--- src/rtl/mouse_ps2_rx.sv ---
// PS/2 mouse receiver: decodes 11-bit PS/2 frames (start, 8 data LSB first, odd parity,
// stop) into 3-byte mouse packets and integrates the movement into a clamped pointer
// position.
//
// Ports:
//   clk          system clock, all logic on the rising edge
//   rst          synchronous active-high reset
//   ps2_clk      raw asynchronous PS/2 clock from the mouse
//   ps2_data     raw asynchronous PS/2 data from the mouse
//   Mouse_X      pointer X position, 0..H_MAX-1
//   Mouse_Y      pointer Y position, 0..V_MAX-1
//   Mouse_Click  {5'b0, middle, right, left}
//   pkt_valid    one-cycle pulse when a packet is applied to the outputs
//   err          one-cycle pulse on parity, stop, sync or timeout error
module mouse_ps2_rx #(
  parameter int unsigned H_MAX   = 640,
  parameter int unsigned V_MAX   = 480,
  parameter int unsigned X_INIT  = 320,
  parameter int unsigned Y_INIT  = 240,
  parameter int unsigned TIMEOUT = 5000
) (
  input  logic        clk,
  input  logic        rst,
  input  logic        ps2_clk,
  input  logic        ps2_data,
  output logic [15:0] Mouse_X,
  output logic [15:0] Mouse_Y,
  output logic [7:0]  Mouse_Click,
  output logic        pkt_valid,
  output logic        err
);

  localparam int unsigned TmoW = $clog2(TIMEOUT + 1);
  localparam logic signed [16:0] XMax = 17'(H_MAX - 1);
  localparam logic signed [16:0] YMax = 17'(V_MAX - 1);

  typedef enum logic [1:0] {StIdle, StData, StParity, StStop} state_e;

  // Synchronizers: ps2c_sync_q = {prev, cur, first stage}
  logic [2:0]      ps2c_sync_q, ps2c_sync_d;
  logic [1:0]      ps2d_sync_q, ps2d_sync_d;
  state_e          state_q, state_d;
  logic [2:0]      bit_cnt_q, bit_cnt_d;
  logic [7:0]      shift_q, shift_d;
  logic            par_ok_q, par_ok_d;
  logic [TmoW-1:0] tmo_q, tmo_d;
  logic [1:0]      idx_q, idx_d;
  // Fields of b0 and the full b1 kept until b2 arrives
  logic [2:0]      btn_q, btn_d;
  logic            x_sign_q, x_sign_d;
  logic            y_sign_q, y_sign_d;
  logic            x_ovf_q, x_ovf_d;
  logic            y_ovf_q, y_ovf_d;
  logic [7:0]      b1_q, b1_d;
  logic [15:0]     x_q, x_d;
  logic [15:0]     y_q, y_d;
  logic [2:0]      click_q, click_d;
  logic            pkt_valid_q, pkt_valid_d;
  logic            err_q, err_d;

  logic               fall;
  logic               bit_in;
  logic signed [16:0] dx, dy, x_sum, y_sum;
  logic [15:0]        x_clamp, y_clamp;

  assign fall   = ps2c_sync_q[2] & ~ps2c_sync_q[1];
  assign bit_in = ps2d_sync_q[1];

  // Movement arithmetic; shift_q holds b2 while the stop bit of b2 is being sampled
  always_comb begin
    dx    = x_ovf_q ? 17'sd0 : {{8{x_sign_q}}, x_sign_q, b1_q};
    dy    = y_ovf_q ? 17'sd0 : {{8{y_sign_q}}, y_sign_q, shift_q};
    x_sum = $signed({1'b0, x_q}) + dx;
    y_sum = $signed({1'b0, y_q}) - dy;

    if (x_sum < 17'sd0)     x_clamp = 16'd0;
    else if (x_sum > XMax)  x_clamp = XMax[15:0];
    else                    x_clamp = x_sum[15:0];

    if (y_sum < 17'sd0)     y_clamp = 16'd0;
    else if (y_sum > YMax)  y_clamp = YMax[15:0];
    else                    y_clamp = y_sum[15:0];
  end

  always_comb begin
    ps2c_sync_d = {ps2c_sync_q[1:0], ps2_clk};
    ps2d_sync_d = {ps2d_sync_q[0], ps2_data};
    state_d     = state_q;
    bit_cnt_d   = bit_cnt_q;
    shift_d     = shift_q;
    par_ok_d    = par_ok_q;
    tmo_d       = tmo_q;
    idx_d       = idx_q;
    btn_d       = btn_q;
    x_sign_d    = x_sign_q;
    y_sign_d    = y_sign_q;
    x_ovf_d     = x_ovf_q;
    y_ovf_d     = y_ovf_q;
    b1_d        = b1_q;
    x_d         = x_q;
    y_d         = y_q;
    click_d     = click_q;
    pkt_valid_d = 1'b0;
    err_d       = 1'b0;

    if (state_q == StIdle || fall) begin
      tmo_d = '0;
    end else begin
      tmo_d = tmo_q + 1'b1;
    end

    if (state_q != StIdle && !fall && tmo_q == TmoW'(TIMEOUT - 1)) begin
      // Partial frame abandoned by the mouse
      err_d   = 1'b1;
      state_d = StIdle;
      idx_d   = 2'd0;
      tmo_d   = '0;
    end else if (fall) begin
      unique case (state_q)
        StIdle: begin
          if (!bit_in) begin
            state_d   = StData;
            bit_cnt_d = 3'd0;
          end
        end
        StData: begin
          shift_d   = {bit_in, shift_q[7:1]};
          bit_cnt_d = bit_cnt_q + 3'd1;
          if (bit_cnt_q == 3'd7) state_d = StParity;
        end
        StParity: begin
          par_ok_d = ^{shift_q, bit_in};
          state_d  = StStop;
        end
        StStop: begin
          state_d = StIdle;
          if (bit_in && par_ok_q) begin
            unique case (idx_q)
              2'd0: begin
                // b0 always has bit 3 set; anything else means we are out of sync
                if (shift_q[3]) begin
                  btn_d    = shift_q[2:0];
                  x_sign_d = shift_q[4];
                  y_sign_d = shift_q[5];
                  x_ovf_d  = shift_q[6];
                  y_ovf_d  = shift_q[7];
                  idx_d    = 2'd1;
                end else begin
                  err_d = 1'b1;
                end
              end
              2'd1: begin
                b1_d  = shift_q;
                idx_d = 2'd2;
              end
              2'd2: begin
                x_d         = x_clamp;
                y_d         = y_clamp;
                click_d     = btn_q;
                pkt_valid_d = 1'b1;
                idx_d       = 2'd0;
              end
              default: idx_d = 2'd0;
            endcase
          end else begin
            err_d = 1'b1;
            idx_d = 2'd0;
          end
        end
        default: state_d = StIdle;
      endcase
    end
  end

  always_ff @(posedge clk) begin
    if (rst) begin
      ps2c_sync_q <= 3'b111;
      ps2d_sync_q <= 2'b11;
      state_q     <= StIdle;
      bit_cnt_q   <= 3'd0;
      shift_q     <= 8'd0;
      par_ok_q    <= 1'b0;
      tmo_q       <= '0;
      idx_q       <= 2'd0;
      btn_q       <= 3'd0;
      x_sign_q    <= 1'b0;
      y_sign_q    <= 1'b0;
      x_ovf_q     <= 1'b0;
      y_ovf_q     <= 1'b0;
      b1_q        <= 8'd0;
      x_q         <= 16'(X_INIT);
      y_q         <= 16'(Y_INIT);
      click_q     <= 3'd0;
      pkt_valid_q <= 1'b0;
      err_q       <= 1'b0;
    end else begin
      ps2c_sync_q <= ps2c_sync_d;
      ps2d_sync_q <= ps2d_sync_d;
      state_q     <= state_d;
      bit_cnt_q   <= bit_cnt_d;
      shift_q     <= shift_d;
      par_ok_q    <= par_ok_d;
      tmo_q       <= tmo_d;
      idx_q       <= idx_d;
      btn_q       <= btn_d;
      x_sign_q    <= x_sign_d;
      y_sign_q    <= y_sign_d;
      x_ovf_q     <= x_ovf_d;
      y_ovf_q     <= y_ovf_d;
      b1_q        <= b1_d;
      x_q         <= x_d;
      y_q         <= y_d;
      click_q     <= click_d;
      pkt_valid_q <= pkt_valid_d;
      err_q       <= err_d;
    end
  end

  assign Mouse_X     = x_q;
  assign Mouse_Y     = y_q;
  assign Mouse_Click = {5'b0, click_q};
  assign pkt_valid   = pkt_valid_q;
  assign err         = err_q;

endmodule

--- config.mk ---
export PLATFORM = ihp-sg13g2
export DESIGN_NAME = mouse_ps2_rx
export DESIGN_NICKNAME = d
export VERILOG_FILES = /design/src/rtl/mouse_ps2_rx.sv
export SDC_FILE = /design/constraint.sdc
export NUM_CORES = 1
export LEC_CHECK = 0
export ABC_AREA = 1
export BUFFER_PORTS_ARGS = -buffer_cell sg13g2_buf_2
export CORE_MARGIN = 20
export CORE_UTILIZATION = 52
export DETAILED_ROUTE_END_ITERATION = 8
export PLACE_DENSITY = 0.81
export SLEW_MARGIN = 5
export SYNTH_ARGS = -nofsm -noshare
export SYNTH_HDL_FRONTEND = slang
export SYNTH_SLANG_ARGS = --single-unit
--- constraint.sdc ---
create_clock -name clk -period 1.9 [get_ports clk]
set_clock_uncertainty 0.15 [all_clocks]
set_input_delay 0 -clock clk [delete_from_list [all_inputs] [get_ports clk]]
set_output_delay 0 -clock clk [all_outputs]
set_load 0.01 [all_outputs]
==> reports/metrics.cfg, run 1 <==
[clock_network]
cts_made_buffers = 17
tritoncts = built
cts.path.max_buffers = 2
clk_root_buffer_cell = sg13g2_buf_4
numClockSinks = 73
htree_num_levels = 4
worst_setup_hold_path_clk_slew_ns = 0.04
clk-insertion-delay-late_ns = 0.33

[floorplanning]
initial_core_util = 0.535
core_um2 = 14000
floorplan.die.height_um = 160
n_tap_cell = 0
dieArea_um2 = 25600
fp.dieW_um = 160
floorplan.rows = 31
top_level_ports = 46

[routing]
drtIter0Drc = 201
route.layer.metal2.wl_um = 7490
routedWlPerCell_um = 19.9
detail_route.wirelength_um = 13800
metal3_wirelength_um = 5370
detailroute.via_count = 3772
drc = 0
metal4_length_um = 938
iteration_count_of_the_initial_detailed_routing_pass = 4
ant_nets = 0
detail_route.vias_per_cell = 5.44

[logic_synthesis]
ys_seq_elements = 73
netlist_instances = 536
post_synth_instance_area_um2 = 7490
synth_warnings = 1
ys_seq_area_frac = 0.477
largest_area_contributor_in_the_netlist = sg13g2_dfrbpq_1
post_synth_main_area_contributors = sg13g2_dfrbpq_1 48%, sg13g2_a21oi_1 8.6%, sg13g2_nand2_1 7.2%
synth_top_cell_area_share = 0.477
synth.lib_cells_used.distinct = 29
synthesis.area_per_instance_um2 = 14.0

[sta]
fin_hold_ws_ns = 0.119
fin_crit_ns = 1.93
post-route-period-util = 1.02
fin_setup_tns_ns = -0.135
slew_headroom = 0.889
rsz0062_at_grt = yes
timing_worst_slew_pin_value_ns = 0.278
layout_setup_ws_ns = -0.0343
max_freq_mhz = 517
fanout_violations = 1
final_hold_viol_count = 0
number_of_setup_violations_in_the_final_report = 8
maxSlewViolCount = 0

[final_layout]
fin_nets = 692
antenna-diode-count = 0
fillCellCount = 695
fraction_of_layout_instances_using_a_drive_strength_above_1 = 0.157
synthToLayoutAreaGrowth_pct = 21.4
flip_flop_and_latch_area_um2 = 3580
multi_input_logic_area_um2 = 3300

[flow_run]
max_cap_viol_count = 0

[power]
ir_worst_vdd_mv = 6.78
total_power_w = 0.00318
p_leak_nw = 356
powerDensity_nw_per_um2 = 350

[critical_path]
path_class = reg2reg
critPathRequiredTime_ns = 1.96
cp_data_arrival_time_ns = 2.00
critPathLaunchType = register
crit_fanout = 6
critical_path_sink_type = register

[global_route]
track_usage = 0.0724
pin_count_of_the_biggest_net_entering_global_routing = 17
global_route.overflow_total = 0
grt_pass1_wl_um = 21600
first_global_vias = 3528
grt_antenna_before_repair = 0

[outcome]
run_status = finished, violations left
violations = max-fanout violations, negative setup slack

[placement]
place_ws_ns = -0.0196
dp_hpwl_um = 10400
routabilityCongestion = 0.502
numPortBuffers = 27

[min_path]
hold_class = reg2reg

[worst max-delay path: stages (launching register included)]
cell and delay, ns:
sg13g2_dfrbpq_2 0.21, sg13g2_inv_8 0.03, sg13g2_nand2_2 0.05, sg13g2_xnor2_1 0.13, sg13g2_nand2_2 0.06, sg13g2_o21ai_1 0.09, sg13g2_nand2_2 0.05, sg13g2_nand3_1 0.13
sg13g2_nand3_1 0.08, sg13g2_nand3_1 0.13, sg13g2_nand3_1 0.09, sg13g2_nand2_2 0.07, sg13g2_nand2_2 0.07, sg13g2_nor2_2 0.04, sg13g2_a21oi_2 0.14, sg13g2_buf_1 0.11
sg13g2_nand3_1 0.07, sg13g2_nand2_1 0.05, sg13g2_a21oi_1 0.06
[metrics by stage]
step	area, um2	utilization	std cells
finish	9100	0.649	693
global route	9100	0.649	693
CTS	8880	0.634	679
detailed placement	8330	0.595	646
global placement	8330	0.595	646
floorplan	8140	-	625
[worst paths after layout]
check,startpoint,to,slack [ns],cells past startpoint
setup reg to reg,y_ovf_q,Mouse_Y[3],-0.03,18
setup / recovery,y_ovf_q,Mouse_Y[3],-0.03,18
hold / removal,ps2c_sync_q[0],ps2c_sync_q[1],0.12,1
hold reg to reg,ps2c_sync_q[0],ps2c_sync_q[1],0.12,1
[per-layer routing]
layer   up-vias  global-route usage  part of all wire
Metal1     1984                   -                 -
Metal2     1627               0.193              0.54
Metal3      161               0.102              0.39
Metal4        0             0.00582             0.068
Metal5        -                   0                 0
[registers in the layout (all words and copies together), names as in the netlist]
| register | flops |
|---|---|
| Mouse_X | 10 |
| Mouse_Y | 9 |
| b1_q | 8 |
| bit_cnt_q | 3 |
| btn_q | 3 |
| click_q | 3 |
| err | 1 |
| idx_q | 2 |
| par_ok_q | 1 |
| pkt_valid | 1 |
| ps2c_sync_q | 3 |
| ps2d_sync_q | 2 |
| shift_q | 8 |
| state_q | 2 |
| tmo_q | 13 |
| x_ovf_q | 1 |
| x_sign_q | 1 |
| y_ovf_q | 1 |
| y_sign_q | 1 |
[power breakdown]
| group | switching (W) | internal, W |
|---|---|---|
| clock | 0.000416 | 0.000645 |
| sequential | 0.00000185 | 0.00205 |
| combinational | 0.0000472 | 0.0000153 |
| total | 0.000465 | 0.00271 |
[cells in the mapped netlist, drive strengths merged]
cell type	count
a21o	2
a21oi	73
and2	1
buf	34
dfrbpq	73
inv	71
nand2	94
nand2b	10
nand3	31
nand4	1
nor2	43
nor2b	10
nor3	28
nor4	1
o21ai	40
or3	1
tiehi	1
tielo	1
xnor2	18
xor2	3
[kinds of logic (layout without fill, tap and decap cells)]
logic type / after synthesis / in the layout / synth area share
DFF: 73 / 73 / 0.477
buffers and inverters: 105 / 173 / 0.0925
AOI/OAI and AO/OA: 115 / 115 / 0.142
and+or+nand+nor: 220 / 220 / 0.246
other: 2 / 91 / 0.00194
xor gates and xnor gates: 21 / 21 / 0.0407
[cell usage in the layout (no fill, tap or decap)]
cell type and count:
sg13g2_nor2_1 38, sg13g2_a21oi_2 7, sg13g2_and2_2 1, sg13g2_buf_8 17, sg13g2_a21o_1 2, sg13g2_inv_4 2, sg13g2_inv_1 70, sg13g2_dfrbpq_2 3
sg13g2_nor3_2 2, sg13g2_nand3_1 31, sg13g2_nand4_1 1, sg13g2_tielo 18, sg13g2_buf_4 2, sg13g2_nor2_2 5, sg13g2_nor4_1 1, sg13g2_inv_8 2
sg13g2_a21oi_1 66, sg13g2_nor2b_2 2, sg13g2_nor3_1 26, sg13g2_buf_2 31, sg13g2_inv_2 4, sg13g2_buf_1 40, sg13g2_xor2_1 3, sg13g2_xnor2_1 18
sg13g2_o21ai_1 40, sg13g2_nand2_2 31, sg13g2_nand2b_1 10, sg13g2_dfrbpq_1 70, sg13g2_or3_1 1, sg13g2_nand2_1 63, sg13g2_dlygate4sd3_1 5, sg13g2_tiehi 73
sg13g2_nor2b_1 8
[layout make-up]
cell class              count  area share
flip-flops and latches     73       0.394
multi-input cells         356       0.363
repair buffers             78      0.0760
tie cells                  91      0.0726
inverters                  71      0.0473
clock buffers              17      0.0431
clock inverters             7     0.00419
[repair_timing]
item / 4_1_cts / 5_1_grt
hold buffers: 5 / 0
endpoints found under the setup margin: 12 / 21
hold endpoints to repair: 20 / 0
pin swaps: 2 / 18
setup buffers: 4 / 14
resized for setup: 3 / 24
(Power assumes the default switching activity.)
==> inputs of run 2 (changes only) <==
--- a/config.mk
+++ b/config.mk
@@ -5,12 +5,12 @@
 export SDC_FILE = /design/constraint.sdc
 export NUM_CORES = 1
 export LEC_CHECK = 0
-export ABC_AREA = 1
 export BUFFER_PORTS_ARGS = -buffer_cell sg13g2_buf_2
 export CORE_MARGIN = 20
-export CORE_UTILIZATION = 52
+export CORE_UTILIZATION = 54
+export CTS_CLUSTER_DIAMETER = 40
 export DETAILED_ROUTE_END_ITERATION = 8
-export PLACE_DENSITY = 0.81
+export PLACE_DENSITY = 0.82
 export SLEW_MARGIN = 5
 export SYNTH_ARGS = -nofsm -noshare
 export SYNTH_HDL_FRONTEND = slang
==> run 2 against run 1 <==
Compared with the run above:
- worst setup slack worse by 0.12 ns
- sequential cell count unchanged
- routed wire length grew 29%
- synthesized area increased by 16%
- critical path type unchanged
- non-clock buffer count rose by 82
- largest power group unchanged
- cell count rose by 19%
- sequential power barely moved
- clock-buffer cell count did not move
- critical endpoint is now Mouse_X[0]
- combinational power is 90% higher
- the run still ends with max-fanout violations, negative setup slack unresolved
==> reports/metrics.cfg, run 2 <==
[final_layout]
flip_flop_and_latch_area_um2 = 3590  ; was 3580 um2
commonest_cells_after_routing_fill_and_taps_aside = 115 x sg13g2_buf_1, 88 x sg13g2_nand2_1, 73 x sg13g2_tiehi, 67 x sg13g2_dfrbpq_1, 58 x sg13g2_a21oi_1  ; was 73 x sg13g2_tiehi, 70 x sg13g2_dfrbpq_1, 70 x sg13g2_inv_1, 66 x sg13g2_a21oi_1, 63 x sg13g2_nand2_1
final_cell_area_um2 = 10500  ; was 9100 um2
top_register = tmo_q  ; unchanged
synthToLayoutAreaGrowth_pct = 21.2  ; was 21.4%
mostFrequentLayoutCell = sg13g2_buf_1  ; was sg13g2_tiehi
fin_nets = 823  ; was 692
fillCellCount = 747  ; was 695
final_util = 0.690  ; was 0.649
antenna-diode-count = 0  ; unchanged
multi_input_logic_area_um2 = 4410  ; was 3300 um2
largest_register_ff_count = 13  ; unchanged
fraction_of_layout_instances_using_a_drive_strength_above_1 = 0.104  ; was 0.157

[floorplanning]
core_um2 = 15300  ; was 14,000 um2
floorplan.rows = 32  ; was 31
dieArea_um2 = 27800  ; was 25,600 um2
floorplan.die.height_um = 167  ; was 160 um
top_level_ports = 46  ; unchanged
initial_core_util = 0.569  ; was 0.535
n_tap_cell = 0  ; unchanged
fp.dieW_um = 167  ; was 160 um

[sta]
fin_crit_ns = 2.05  ; was 1.93 ns
fanout_violations = 1  ; unchanged
post-route-period-util = 1.08  ; was 1.02
rsz0062_at_grt = yes  ; unchanged
number_of_setup_violations_in_the_final_report = 17  ; was 8
final_hold_viol_count = 0  ; unchanged
maxSlewViolCount = 0  ; unchanged
fin_hold_ws_ns = 0.128  ; was 0.119 ns
max_freq_mhz = 487  ; was 517 MHz
timing_worst_slew_pin_value_ns = 0.490  ; was 0.278 ns
slew_headroom = 0.805  ; was 0.889
layout_setup_ws_ns = -0.153  ; was -0.0343 ns

[logic_synthesis]
ys_seq_area_frac = 0.412  ; was 0.477
netlist_instances = 614  ; was 536
ys_seq_elements = 73  ; unchanged
synth.cells.most_frequent = 88 x sg13g2_nand2_1, 73 x sg13g2_dfrbpq_1, 61 x sg13g2_a21oi_1, 58 x sg13g2_nor2_1, 49 x sg13g2_buf_1  ; was 74 x sg13g2_nand2_1, 73 x sg13g2_dfrbpq_1, 71 x sg13g2_a21oi_1, 64 x sg13g2_inv_1, 41 x sg13g2_nor2_1
synth_warnings = 1  ; unchanged
post_synth_main_area_contributors = sg13g2_dfrbpq_1 41%, sg13g2_nand2_1 7.4%, sg13g2_a21oi_1 6.4%  ; was sg13g2_dfrbpq_1 48%, sg13g2_a21oi_1 8.6%, sg13g2_nand2_1 7.2%
synth.lib_cells_used.distinct = 34  ; was 29
yosysMostFrequentCell = sg13g2_nand2_1  ; unchanged
largest_area_contributor_in_the_netlist = sg13g2_dfrbpq_1  ; unchanged
synthesis.area_per_instance_um2 = 14.1  ; was 14.0 um2
post_synth_instance_area_um2 = 8690  ; was 7490 um2
synth_top_cell_area_share = 0.412  ; was 0.477
ys_dominant_reg_cell = sg13g2_dfrbpq_1  ; unchanged

[critical_path]
regToRegSetupSlack_ns = -0.15  ; was -0.03 ns
critPathLaunchType = register  ; unchanged
critical_path_sink_type = register  ; unchanged
path_class = reg2reg  ; unchanged
timing.critical_path.max_delay_family = simple AND/OR/NAND/NOR gates  ; unchanged
crit_path_top_delay_cell = sg13g2_nand4_1  ; was sg13g2_dfrbpq_2
worstPathBufferInverterCount = 1  ; was 2
most_prevalent_standard_cell_on_the_critical_path = sg13g2_o21ai_1
critPathRequiredTime_ns = 1.96  ; about the same
cp_data_arrival_time_ns = 2.12  ; was 2.00 ns
crit_fanout = 6  ; unchanged
crit_chain = a22oi_1 > o21ai_1 > nand4_1 > and4_1 > o21ai_1 > nand4_1 > nand3b_1 > buf_4 > o21ai_1 > nor2b_2 > nor4_2  ; was inv_8 > nand2_2 > xnor2_1 > nand2_2 > o21ai_1 > nand2_2 > nand3_1 > nand3_1 > nand3_1 > nand3_1 > nand2_2 > nand2_2 > nor2_2 > a21oi_2 > buf_1 > nand3_1 > nand2_1 > a21oi_1
cpPeakStageDelay_ns = 0.22  ; was 0.21 ns

[routing]
iteration_count_of_the_initial_detailed_routing_pass = 5  ; was 4
routedWlPerCell_um = 21.6  ; was 19.9 um
detail_route.wirelength_um = 17800  ; was 13,800 um
detail_route.vias_per_cell = 5.84  ; was 5.44
detailroute.via_count = 4815  ; was 3,772
drtIter0Drc = 287  ; was 201
ant_nets = 0  ; unchanged
drc = 0  ; unchanged

[global_route]
track_usage = 0.0853  ; was 0.0724
global_route.overflow_total = 0  ; unchanged
first_global_vias = 4515  ; was 3,528
grt_pass1_wl_um = 28200  ; was 21,600 um
grt_antenna_before_repair = 0  ; unchanged
pin_count_of_the_biggest_net_entering_global_routing = 17  ; unchanged

[clock_network]
clk-insertion-delay-late_ns = 0.34  ; was 0.33 ns
worst_setup_hold_path_clk_slew_ns = 0.03  ; was 0.04 ns
numClockSinks = 73  ; unchanged
cts_made_buffers = 17  ; unchanged
cts.path.max_buffers = 2  ; unchanged
tritoncts = built  ; unchanged
htree_num_levels = 4  ; unchanged
clk_root_buffer_cell = sg13g2_buf_4  ; unchanged

[outcome]
run_status = finished, violations left  ; unchanged
violations = max-fanout violations, negative setup slack  ; unchanged

[placement]
place_ws_ns = -0.178  ; was -0.0196 ns
routabilityCongestion = 0.519  ; was 0.502
dp_hpwl_um = 12800  ; was 10,400 um
dpl-instance-area_um2 = 9550  ; was 8330 um2
numPortBuffers = 27  ; unchanged

[min_path]
hold_class = in2reg  ; was reg2reg

[power]
total_power_w = 0.00328  ; was 0.00318 W
powerDensity_nw_per_um2 = 311  ; was 350 nW/um2
p_leak_nw = 352  ; was 356 nW
ir_worst_vdd_mv = 9.38  ; was 6.78 mV

[flow_run]
max_cap_viol_count = 0  ; unchanged

## run 2: cell count changes after synthesis, moves of 13 or more
cell / delta
sg13g2_and2_1: +16
sg13g2_buf_1: +19
sg13g2_inv_1: -41
sg13g2_nand2_1: +14
sg13g2_nand2_2: -20
sg13g2_nand3_1: -15
sg13g2_nand4_1: +16
sg13g2_nor2_1: +17
sg13g2_nor3_1: -13
## run 2: worst paths after layout
path	from	endpoint	cells after the start
worst max-delay path	Mouse_X[1]	Mouse_X[0]	11
worst min-delay path	rst	ps2c_sync_q[1]	3
worst max register to register	Mouse_X[1]	Mouse_X[0]	11
worst min register to register	ps2d_sync_q[0]	ps2d_sync_q[1]	1
## run 2: cell families (layout without fill, tap and decap cells)
family / after synthesis / after routing / share of synthesized area
simple gates: 293 / 293 / 0.295
mux: 3 / 3 / 0.00627
buf+inv: 87 / 208 / 0.0936
other cells: 2 / 91 / 0.00167
xor+xnor: 33 / 33 / 0.0552
flops: 73 / 73 / 0.412
compound gates: 123 / 123 / 0.137
## run 2: worst reg2reg max path: cells and delay by family (launching register included)
kind | cells | stage delay [ns]
flops | 1 | 0.20
simple gates | 6 | 0.90
buf+inv | 1 | 0.14
compound gates | 4 | 0.55
## run 2: metal layers
metal | GRT usage | routed length, um
Metal5 | 0 | 6
Metal4 | 0.00258 | 1430
Metal3 | 0.115 | 6750
Metal2 | 0.239 | 9580
## run 2: cell type report
| class | instances | share of cell area |
|---|---|---|
| multi-input combinational | 452 | 0.418 |
| sequential | 73 | 0.341 |
| timing repair buffer | 160 | 0.125 |
| tie | 91 | 0.0627 |
| clock buffer | 17 | 0.0372 |
| inverter | 24 | 0.0126 |
| clock inverter | 7 | 0.00362 |
## run 2: power by group
part	internal (W)	total [W]	switching, W
logic	0.0000432	0.000119	0.0000758
registers	0.00206	0.00207	0.00000687
clock network	0.000645	0.00109	0.000441
total	0.00275	0.00328	0.000524
## run 2: what timing repair did
item                                   in CTS  in global routing
setup buffers                              29                 11
hold buffers                                5                  0
gates resized for setup                    10                 23
endpoints found under the hold margin      28                  0
setup endpoints to repair                  17                 19
pin swaps                                  26                 25
## run 2: per-stage QoR
| stage | std cells | TNS (ns) |
|---|---|---|
| floorplan | 703 | -0.317 |
| CTS | 813 | -0.986 |
| global route | 824 | -4.38 |
| finish | 824 | -1.83 |
| detailed placement | 755 | -1.63 |
| global placement | 755 | -0.151 |
